===== src/rtl/seq_det_pkg.sv =====
// Definitions shared by the 1011 detector front end and its benches.
package seq_det_pkg;

   typedef enum logic {
      IDLE  = 1'b0,
      SHIFT = 1'b1
   } ser_state_e;

   // Value presented to the detector when no payload bit is on the wire.
   localparam logic IDLE_BIT_DEFAULT = 1'b0;

   // A WIDTH of 2 still needs one counter bit.
   function automatic int cnt_width(input int w);
      return (w <= 2) ? 1 : $clog2(w);
   endfunction

endpackage


===== src/rtl/bit_serializer.sv =====
// Parallel-to-serial front end for the 1011 detector: valid/ready words in,
// one registered bit per clock out with valid and last-bit qualifiers.
module bit_serializer
   import seq_det_pkg::*;
#(
   parameter int   WIDTH     = 8,
   parameter bit   MSB_FIRST = 1'b1,
   parameter logic IDLE_BIT  = IDLE_BIT_DEFAULT
) (
   input  logic             clk,
   input  logic             reset,
   input  logic [WIDTH-1:0] in_data,
   input  logic             in_valid,
   output logic             in_ready,
   output logic             x,
   output logic             x_valid,
   output logic             x_last,
   output logic             busy
);

   localparam int             CNT_W    = cnt_width(WIDTH);
   localparam logic [CNT_W-1:0] CNT_LAST = CNT_W'(WIDTH - 1);

   ser_state_e       state_q, state_d;
   logic [CNT_W-1:0] cnt_q, cnt_d;
   logic [WIDTH-1:0] sreg_q, sreg_d;
   logic             x_q, x_d;
   logic             x_valid_q, x_valid_d;
   logic             x_last_q, x_last_d;
   logic             accept;

   // Ready on the last bit as well, so consecutive words stream without a bubble.
   assign in_ready = (state_q == IDLE) || ((state_q == SHIFT) && (cnt_q == CNT_LAST));
   assign accept   = in_valid && in_ready;

   always_comb begin
      state_d   = state_q;
      cnt_d     = cnt_q;
      sreg_d    = sreg_q;
      x_d       = x_q;
      x_valid_d = x_valid_q;
      x_last_d  = x_last_q;
      if (accept) begin
         state_d   = SHIFT;
         cnt_d     = '0;
         sreg_d    = in_data;
         x_d       = MSB_FIRST ? in_data[WIDTH-1] : in_data[0];
         x_valid_d = 1'b1;
         x_last_d  = 1'b0;
      end else if (state_q == SHIFT) begin
         if (cnt_q == CNT_LAST) begin
            state_d   = IDLE;
            x_d       = IDLE_BIT;
            x_valid_d = 1'b0;
            x_last_d  = 1'b0;
         end else begin
            // The bit on x is the head of sreg; the next one sits right behind it.
            cnt_d     = cnt_q + 1'b1;
            sreg_d    = MSB_FIRST ? (sreg_q << 1) : (sreg_q >> 1);
            x_d       = MSB_FIRST ? sreg_q[WIDTH-2] : sreg_q[1];
            x_last_d  = (cnt_d == CNT_LAST);
         end
      end
   end

   always_ff @(posedge clk or negedge reset) begin
      if (!reset) begin
         state_q   <= IDLE;
         cnt_q     <= '0;
         sreg_q    <= '0;
         x_q       <= IDLE_BIT;
         x_valid_q <= 1'b0;
         x_last_q  <= 1'b0;
      end else begin
         state_q   <= state_d;
         cnt_q     <= cnt_d;
         sreg_q    <= sreg_d;
         x_q       <= x_d;
         x_valid_q <= x_valid_d;
         x_last_q  <= x_last_d;
      end
   end

   assign x       = x_q;
   assign x_valid = x_valid_q;
   assign x_last  = x_last_q;
   assign busy    = x_valid_q;

endmodule


===== config.mk =====
export PLATFORM = asap7
export DESIGN_NAME = bit_serializer
export DESIGN_NICKNAME = d
export VERILOG_FILES = /design/src/rtl/seq_det_pkg.sv /design/src/rtl/bit_serializer.sv
export SDC_FILE = /design/constraint.sdc
export NUM_CORES = 1
export LEC_CHECK = 0
export BUFFER_PORTS_ARGS = -buffer_cell BUFx2_ASAP7_75t_R
export CORE_UTILIZATION = 51
export CORNER = BC
export CTS_BUF_LIST = BUFx8_ASAP7_75t_R
export DETAILED_ROUTE_END_ITERATION = 8
export PLACE_DENSITY_LB_ADDON = 0.2
export SLEW_MARGIN = 20
export SYNTH_ARGS = -nofsm -noshare
export SYNTH_HDL_FRONTEND = slang
export SYNTH_SLANG_ARGS = --single-unit

===== constraint.sdc =====
# times in ps, capacitances in fF
create_clock -name clk -period 155 [get_ports clk]
set_input_delay 7.75 -clock clk [delete_from_list [all_inputs] [get_ports clk]]
set_output_delay 7.75 -clock clk [all_outputs]
set_load 0.5 [all_outputs]

==> results of run 1 <==
-- routing by layer --
metal,global-route usage [%],vias up
M7,0,-
M6,0,0
M5,2.19,0
M4,2.82,11
M3,11.3,43
M2,13.2,424
M1,-,321
-- cells by family after synthesis --
| logic type | after synthesis |
|---|---|
| compound gates | 21 |
| other cells | 1 |
| buf+inv | 17 |
| xor+xnor | 1 |
| simple gates | 26 |
| flops | 14 |
-- layout make-up --
type	count	share of cell area, %
inverters	13	4.09
well taps	34	6.46
multi-input cells	48	33.4
tie cells	14	3.99
flip-flops and latches	14	34.6
repair buffers	25	12.9
clock buffers	4	4.56
-- flip-flops by register name (all words and copies together), names as in the netlist --
name and cells:
x 1, busy 1, sreg_q 7, x_last 1
state_q 1, cnt_q 3
-- Yosys cell counts (all sizes together) --
| library cell | instances | area share (%) |
|---|---|---|
| OA21 | 6 | 5.4 |
| OA211 | 4 | 4.1 |
| OR4 | 1 | 0.90 |
| DFFASRHQN | 14 | 47 |
| AO221 | 1 | 1.4 |
| OR3 | 7 | 7.7 |
| NOR2 | 5 | 4.4 |
| NOR3 | 1 | 2.6 |
| TIEHI | 1 | 0.38 |
| AO21 | 9 | 6.9 |
| AND2 | 8 | 6.1 |
| AO32 | 1 | 1.0 |
| BUF | 4 | 2.6 |
| NAND2 | 3 | 2.3 |
| OR2 | 1 | 0.77 |
| XOR2 | 1 | 1.4 |
| INV | 13 | 5.5 |
-- tightest hold or removal path: cells and delay by family --
family,cells,cell delay [ps]
buffers and inverters,3,48
-- worst min-delay path by stage --
stage           from  endpoint  slack, ps  cells past startpoint
2_1_floorplan  reset      busy         -9                      0
3_3_place_gp   reset      busy         12                      1
3_5_place_dp   reset      busy         12                      1
4_1_cts        reset      busy          2                      3
5_1_grt        reset      busy          3                      3
6_report       reset      busy          2                      3
-- through the flow --
stage	hold WS (ps)	area, um^2
floorplan	-9.15	12.0
global placement	12.4	14.2
detailed placement	12.3	14.2
CTS	2.46	15.3
global route	2.94	15.3
finish	1.76	15.3
-- what timing repair did --
| action | 4_1_cts | 5_1_grt |
|---|---|---|
| hold buffers | 3 | 0 |
| setup endpoints to repair | 1 | 1 |
| pin swaps | 1 | 1 |
| hold endpoints to repair | 15 | 0 |
| setup buffers | 1 | 1 |
-- power groups by stage --
stage	clock network [uW]	logic, uW	registers, uW
2_1_floorplan	0	393	296
3_3_place_gp	0	492	281
3_5_place_dp	0	495	284
4_1_cts	163	507	281
5_1_grt	168	537	284
6_report	162	515	281
==> results.sh, run 1 <==
export IMPL_status="finished clean"
export IMPL_seq_area_frac_synth_pct=46.6
export IMPL_power_share_sequential_pct=29.3
export IMPL_synthXorXnorAreaFrac_pct=1.41
export IMPL_drtIter0Drc=10
export IMPL_ys_warn_count=1
export IMPL_fin_crit_sh_pct=95.0
export IMPL_layout_cells_non_filler=152
export IMPL_grt_start_max_net_pins=15
export IMPL_nFillCells=114
export IMPL_via_count=799
export IMPL_min_path_type="in2async"
export IMPL_clk_pin_slew_worst_paths_ps=9
export IMPL_critPathLaunchType="register"
export IMPL_grt_ovfl_total=0
export IMPL_dieWidth_um=6.73
export IMPL_synthAdderAreaFrac_pct=0
export IMPL_ios=16
export IMPL_p_int_uw=670
export IMPL_r2r_slack_ps=11
export IMPL_setup_viol=0
export IMPL_grt_pass1_vias=770
export IMPL_wl_per_cell_um=1.28
export IMPL_gp_congestion=0.484
export IMPL_cts_tree="done"
export IMPL_setup_slack_ps=7.82
export IMPL_tns_ps=0
export IMPL_finalClockSkew_ps=0.794
export IMPL_crit_family="flip-flops"
export IMPL_synth_area_um2=11.4
export IMPL_cts_made_buffers=3
export IMPL_path_class="reg2out"
export IMPL_io_buffers=15
export IMPL_crit_fanout=11
export IMPL_power_total_uw=958
export IMPL_hold_viol_final=0
export IMPL_max_stage_delay_ps=50
export IMPL_cts_resized=0
export IMPL_period_minus_slack_ps=147
export IMPL_drive_gt1_share_pct=50.0
export IMPL_cp_end_kind="output pin"
export IMPL_combPwrFrac_pct=53.8
export IMPL_slew_violations=0
export IMPL_drc=0
export IMPL_vdd_drop_max_uv=19200
export IMPL_firstDrtPassIters=3
export IMPL_drt_m2_wl_um=69
export IMPL_synthCells=80
export IMPL_multiInputGateArea_um2=5.12
export IMPL_ff2ff_path_depth=4
export IMPL_dp_cells=143
export IMPL_htree_levels=1
export IMPL_final_common_cell="BUFx2"
export IMPL_slew_headroom_pct=80.8
export IMPL_crit_path_cell_trace="BUFx6f > NOR2x2 > INVx5 > BUFx2"
export IMPL_synth_seq_cells=14
export IMPL_crit_end="in_ready"
export IMPL_clockRootBuffer="BUFx8"
export IMPL_nNetsFinal=130
export IMPL_max_freq_ghz=6.79
export IMPL_highest_signal_layer="M5"
export IMPL_pwr_share_clk_pct=16.9
export IMPL_synth_cell_type_count=20
export IMPL_grt_first_pass_wirelength_um=332
export IMPL_switching_power_uw=289
export IMPL_areaGrowthSynthToFinish_pct=34.7
export IMPL_r2r_end="x"
export IMPL_synth_comb_area_leader="simple AND/OR/NAND/NOR gates"
export IMPL_initial_core_util_pct=52.8
export IMPL_cap_violations=0
export IMPL_cp_buffers_inverters=3
export IMPL_path_depth=4
export IMPL_diodes=0
export IMPL_crit_arrival_ps=139
export IMPL_yosys_area_share_simple_pct=24.7
export IMPL_seq_area_um2=5.31
export IMPL_routed_wirelength_um=195
export IMPL_core_um2=21.6
export IMPL_synth_avg_cell_area_um2=0.142
export IMPL_synth_compound_area_share_pct=18.8
export IMPL_p_per_area_nw_per_um2=62500
export IMPL_clock_sinks=14
export IMPL_vias_per_cell=5.26
export IMPL_ant_nets=0
export IMPL_dr_wl_m3_um=97
export IMPL_total_leakage_power_uw=0.00825
export IMPL_die_area_um2=45.2
export IMPL_track_usage_pct=5.99
export IMPL_rows=17
export IMPL_wl_m4_um=21
export IMPL_r2r_start="cnt_q[0]"
export IMPL_rsz0062_at_grt="false"
export IMPL_cp_slowest_cell="DFFASRHQNx1"
export IMPL_crit_path_start="state_q"
export IMPL_mostFrequentLayoutCells="18 x BUFx2, 14 x DFFASRHQNx1, 14 x TIEHIx1, 12 x INVx1, 9 x AO21x1"
export IMPL_pre_cts_ws_ps=13.5
export IMPL_cts_max_path_buffers=2
export IMPL_sw_frac_of_total_pct=30.1
export IMPL_worstMarginPinSlew_ps=61.5
export IMPL_die_y_um=6.73
export IMPL_final_core_util_pct=71.1
export IMPL_cp_required_ps=147
export IMPL_clock_latency_ps=32
export IMPL_dp_hpwl_um=144
(Power assumes the default switching activity.)
==> run 2, diff against run 1 <==
CORE_MARGIN = 0.75   (was unset)
CTS_CLUSTER_DIAMETER = 10   (was unset)
==> run 2 against run 1 <==
- hold slack worse by 0.14 ps
- critical path depth unchanged
- fmax down 2.5%
- global-route usage up 1.5 points
- utilization unchanged
- cell area unchanged
- combinational power about the same
- sequential power about the same
- register-to-register slack about the same
- via count up 3.4%
- largest cell class unchanged
- largest power group unchanged
==> results.sh, run 2 (same netlist as run 1, synthesis figures left out) <==
export IMPL_die_y_um=6.23
export IMPL_r2r_start="state_q"
export IMPL_crit_path_start="state_q"
export IMPL_rsz0062_at_grt="false"
export IMPL_ios=16
export IMPL_dr_wl_m3_um=102
export IMPL_core_um2=21.6
export IMPL_dieWidth_um=6.23
export IMPL_period_minus_slack_ps=151
export IMPL_tns_ps=0
export IMPL_nNetsFinal=130
export IMPL_min_path_type="in2async"
export IMPL_track_usage_pct=7.51
export IMPL_areaGrowthSynthToFinish_pct=34.7
export IMPL_status="finished clean"
export IMPL_cp_required_ps=147
export IMPL_critPathLaunchType="register"
export IMPL_largestRegisters="sreg_q (7), cnt_q (3)"
export IMPL_initial_core_util_pct=52.8
export IMPL_slew_headroom_pct=80.8
export IMPL_path_class="reg2out"
export IMPL_total_leakage_power_uw=0.00825
export IMPL_hold_viol_final=0
export IMPL_ant_nets=0
export IMPL_grt_ovfl_total=0
export IMPL_clockRootBuffer="BUFx8"
export IMPL_drt_m2_wl_um=73
export IMPL_via_count=826
export IMPL_grt_first_pass_wirelength_um=336
export IMPL_holdWs_ps=1.62
export IMPL_cts_made_buffers=3
export IMPL_fin_crit_sh_pct=97.4
export IMPL_cp_end_kind="output pin"
export IMPL_die_area_um2=38.8
export IMPL_drive_gt1_share_pct=50.0
export IMPL_diodes=0
export IMPL_cts_tree="done"
export IMPL_rows=17
export IMPL_finalClockSkew_ps=1.15
export IMPL_grt_start_max_net_pins=15
export IMPL_wl_per_cell_um=1.32
export IMPL_htree_levels=1
export IMPL_clk_pin_slew_worst_paths_ps=10
export IMPL_p_per_area_nw_per_um2=62700
export IMPL_crit_fanout=11
export IMPL_crit_arrival_ps=143
export IMPL_gp_congestion=0.489
export IMPL_max_freq_ghz=6.63
export IMPL_dp_hpwl_um=151
export IMPL_vdd_drop_max_uv=18400
export IMPL_io_buffers=15
export IMPL_vias_per_cell=5.43
export IMPL_ff2ff_path_depth=4
export IMPL_power_total_uw=962
export IMPL_clock_latency_ps=33
export IMPL_drtIter0Drc=41
export IMPL_largest_register="sreg_q"
export IMPL_drc=0
export IMPL_final_common_cell="BUFx2"
export IMPL_clock_sinks=14
export IMPL_setup_viol=0
export IMPL_worstMarginPinSlew_ps=61.4
export IMPL_grt_pass1_vias=807
export IMPL_slew_violations=0
export IMPL_firstDrtPassIters=2
export IMPL_mostFrequentLayoutCells="18 x BUFx2, 14 x DFFASRHQNx1, 14 x TIEHIx1, 12 x INVx1, 9 x AO21x1"
export IMPL_cap_violations=0
export IMPL_routed_wirelength_um=201
export IMPL_cts_max_path_buffers=2
export IMPL_largest_register_ff_count=7
export IMPL_wl_m4_um=16
run 2: where the power goes:
part	switching, uW	internal [uW]
sequential	43.1	238
combinational	202	315
clock	47.7	116
run 2: path summary, 6_finish.rpt:
path,to,slack [ps]
setup / recovery,in_ready,4
hold reg to reg,x_last,50
max in group asynchronous,sreg_q[3],143
hold / removal,busy,2
min in group clk,state_q,5
setup reg to reg,x,10
run 2: per-layer routing:
metal | up-vias | share of wire (%) | GRT usage, %
M2 | 446 | 36 | 16.0
M1 | 321 | - | -
M5 | 0 | 4.0 | 3.15
M6 | 0 | 0 | 0
M3 | 46 | 51 | 15.4
M4 | 13 | 8.0 | 2.22
M7 | - | 0 | 0
run 2: repair_timing:
item,in CTS,in global routing
hold endpoints to repair,15,0
resized for setup,0,0
endpoints found under the setup margin,1,1
hold buffers,3,0
setup buffers,1,1
pin swaps,1,0
run 2: metrics by stage:
step / cells / utilization, % / worst slack (ps) / cell area, um^2
floorplan: 93 / - / 6.39 / 12.0
CTS: 151 / 70.7 / 1.63 / 15.3
global route: 152 / 71.1 / 1.58 / 15.3
global placement: 143 / 66.1 / 15.2 / 14.2
detailed placement: 143 / 66.1 / 12.3 / 14.2
finish: 152 / 71.1 / 4.10 / 15.3
run 2: worst max-delay path, cell delays in order, from the launching register on:
cell         delay (ps)
DFFASRHQNx1          51
BUFx6f               21
NOR2x2               14
INVx5                 7
BUFx2                13
run 2: area by class of cell:
class / count / area [um^2]
Multi-Input combinational cell: 48 / 5.12
Tap cell: 34 / 0.991
Timing Repair Buffer: 25 / 1.98
Inverter: 13 / 0.627
Clock buffer: 4 / 0.700
Sequential cell: 14 / 5.31
Tie cell: 14 / 0.612
Fill cell: 118 / 6.23
==> run 3, diff against run 2 <==
SETUP_SLACK_MARGIN = 5.0   (was unset)
==> run 3 against run 2 <==
- power up 1.4%
- clock-buffer cell count unchanged
- critical path depth unchanged
- routed wire length up 1.0%
- register-to-register slack about the same
- clock power about the same
- clock skew down 0.15 ps
- flip-flop and latch count unchanged
- hold slack better by 0.30 ps
- combinational power up 3%
==> results.sh, run 3 (same netlist as run 1, synthesis figures left out) <==
export IMPL_status="finished clean"
export IMPL_clock_latency_ps=33
export IMPL_firstDrtPassIters=3
export IMPL_min_path_type="in2async"
export IMPL_critPathLaunchType="register"
export IMPL_finalInstanceArea_um2=15.5
export IMPL_clk_pin_slew_worst_paths_ps=10
export IMPL_setup_slack_ps=9.62
export IMPL_via_count=828
export IMPL_pre_cts_ws_ps=12.3
export IMPL_layout_cells_non_filler=154
export IMPL_ios=16
export IMPL_drive_gt1_share_pct=50.8
export IMPL_slew_violations=0
export IMPL_cts_max_path_buffers=2
export IMPL_rsz0062_at_grt="false"
export IMPL_drc=0
export IMPL_cts_tree="done"
export IMPL_grt_start_max_net_pins=15
export IMPL_gp_congestion=0.489
export IMPL_max_freq_ghz=6.88
export IMPL_r2r_slack_ps=10
export IMPL_fin_crit_sh_pct=93.8
export IMPL_placed_area_um2=14.2
export IMPL_slew_headroom_pct=81.1
export IMPL_r2r_start="cnt_q[0]"
export IMPL_dr_wl_m3_um=105
export IMPL_power_total_uw=975
export IMPL_r2r_end="busy"
export IMPL_highest_signal_layer="M5"
export IMPL_crit_family="flip-flops"
export IMPL_period_minus_slack_ps=145
export IMPL_initial_core_util_pct=52.8
export IMPL_tns_ps=0
export IMPL_total_leakage_power_uw=0.00839
export IMPL_cp_required_ps=147
export IMPL_max_stage_delay_ps=54
export IMPL_grt_ovfl_total=0
export IMPL_cap_violations=0
export IMPL_htree_levels=1
export IMPL_crit_arrival_ps=138
export IMPL_vdd_drop_max_uv=19000
export IMPL_die_y_um=6.23
export IMPL_wl_per_cell_um=1.32
export IMPL_wl_m4_um=17
export IMPL_dp_hpwl_um=151
export IMPL_p_per_area_nw_per_um2=62900
export IMPL_crit_fanout=4
export IMPL_drtIter0Drc=52
export IMPL_rows=17
export IMPL_grt_pass1_vias=817
export IMPL_ant_nets=0
export IMPL_clock_sinks=14
export IMPL_cp_end_kind="output pin"
export IMPL_largest_register_ff_count=7
export IMPL_worstMarginPinSlew_ps=60.6
export IMPL_path_class="reg2out"
export IMPL_nNetsFinal=132
export IMPL_diodes=0
export IMPL_cts_made_buffers=3
export IMPL_cp_slowest_cell="DFFASRHQNx1"
export IMPL_track_usage_pct=7.69
export IMPL_ff2ff_path_depth=4
export IMPL_routed_wirelength_um=203
export IMPL_vias_per_cell=5.38
export IMPL_cp_buffers_inverters=2
export IMPL_largestRegisters="sreg_q (7), cnt_q (3)"
export IMPL_largest_register="sreg_q"
export IMPL_mostFrequentLayoutCells="18 x BUFx2, 14 x DFFASRHQNx1, 14 x TIEHIx1, 12 x INVx1, 9 x AO21x1"
export IMPL_dp_cells=143
export IMPL_core_um2=21.6
export IMPL_finalClockSkew_ps=0.993
export IMPL_grt_first_pass_wirelength_um=345
export IMPL_setup_viol=0
export IMPL_crit_path_cell_trace="NOR3x2 > NOR2x2 > INVx5 > BUFx2"
export IMPL_dieWidth_um=6.23
export IMPL_hold_viol_final=0
export IMPL_drt_m2_wl_um=73
export IMPL_io_buffers=15
export IMPL_die_area_um2=38.8
export IMPL_areaGrowthSynthToFinish_pct=36.2
export IMPL_final_common_cell="BUFx2"
export IMPL_clockRootBuffer="BUFx8"
-- run 3: how the worst max path moves through the flow --
| stage | startpoint | endpoint | depth (start not counted) |
|---|---|---|---|
| finish | cnt_q[1] | in_ready | 4 |
| global placement | cnt_q[1] | x | 3 |
| global route | cnt_q[1] | in_ready | 4 |
| CTS | cnt_q[1] | in_ready | 4 |
| detailed placement | cnt_q[1] | x | 3 |
| floorplan | cnt_q[2] | x | 3 |
-- run 3: metal layers --
layer | global-route usage (%) | vias to the layer above
M2 | 16.9 | 451
M7 | 0 | -
M4 | 2.22 | 11
M1 | - | 325
M3 | 15.6 | 41
M5 | 2.91 | 0
M6 | 0 | 0
-- run 3: repair_timing --
| item | CTS | global route |
|---|---|---|
| resized for setup | 0 | 0 |
| setup endpoints to repair | 1 | 0 |
| hold endpoints to repair | 15 | 0 |
| setup buffers | 4 | 0 |
| hold buffers | 3 | 0 |
-- run 3: worst register-to-register path: cells and delay by family, from the launching register on --
family / cells / stage delay [ps]
compound gates: 1 / 26
buf+inv: 1 / 20
flops: 1 / 51
simple gates: 2 / 45
-- run 3: area by class of cell --
class | instances | area, um^2
sequential | 14 | 5.31
timing repair buffer | 27 | 2.16
fill | 116 | 6.05
multi-input combinational | 48 | 5.12
inverter | 13 | 0.627
tie | 14 | 0.612
clock buffer | 4 | 0.700
tap | 34 | 0.991
-- run 3: metrics by stage --
step | hold slack, ps | utilization [%]
after floorplan | -9.15 | -
after global placement | 12.3 | 66.1
after global routing | 2.61 | 71.9
final | 1.92 | 71.9
after detailed placement | 12.2 | 66.1
after CTS | 2.42 | 71.9
-- run 3: report_power, final --
group	switching [uW]	internal [uW]	total [uW]
Clock	47.5	116	164
Sequential	40.2	237	278
Combinational	207	327	534
Total	295	680	975
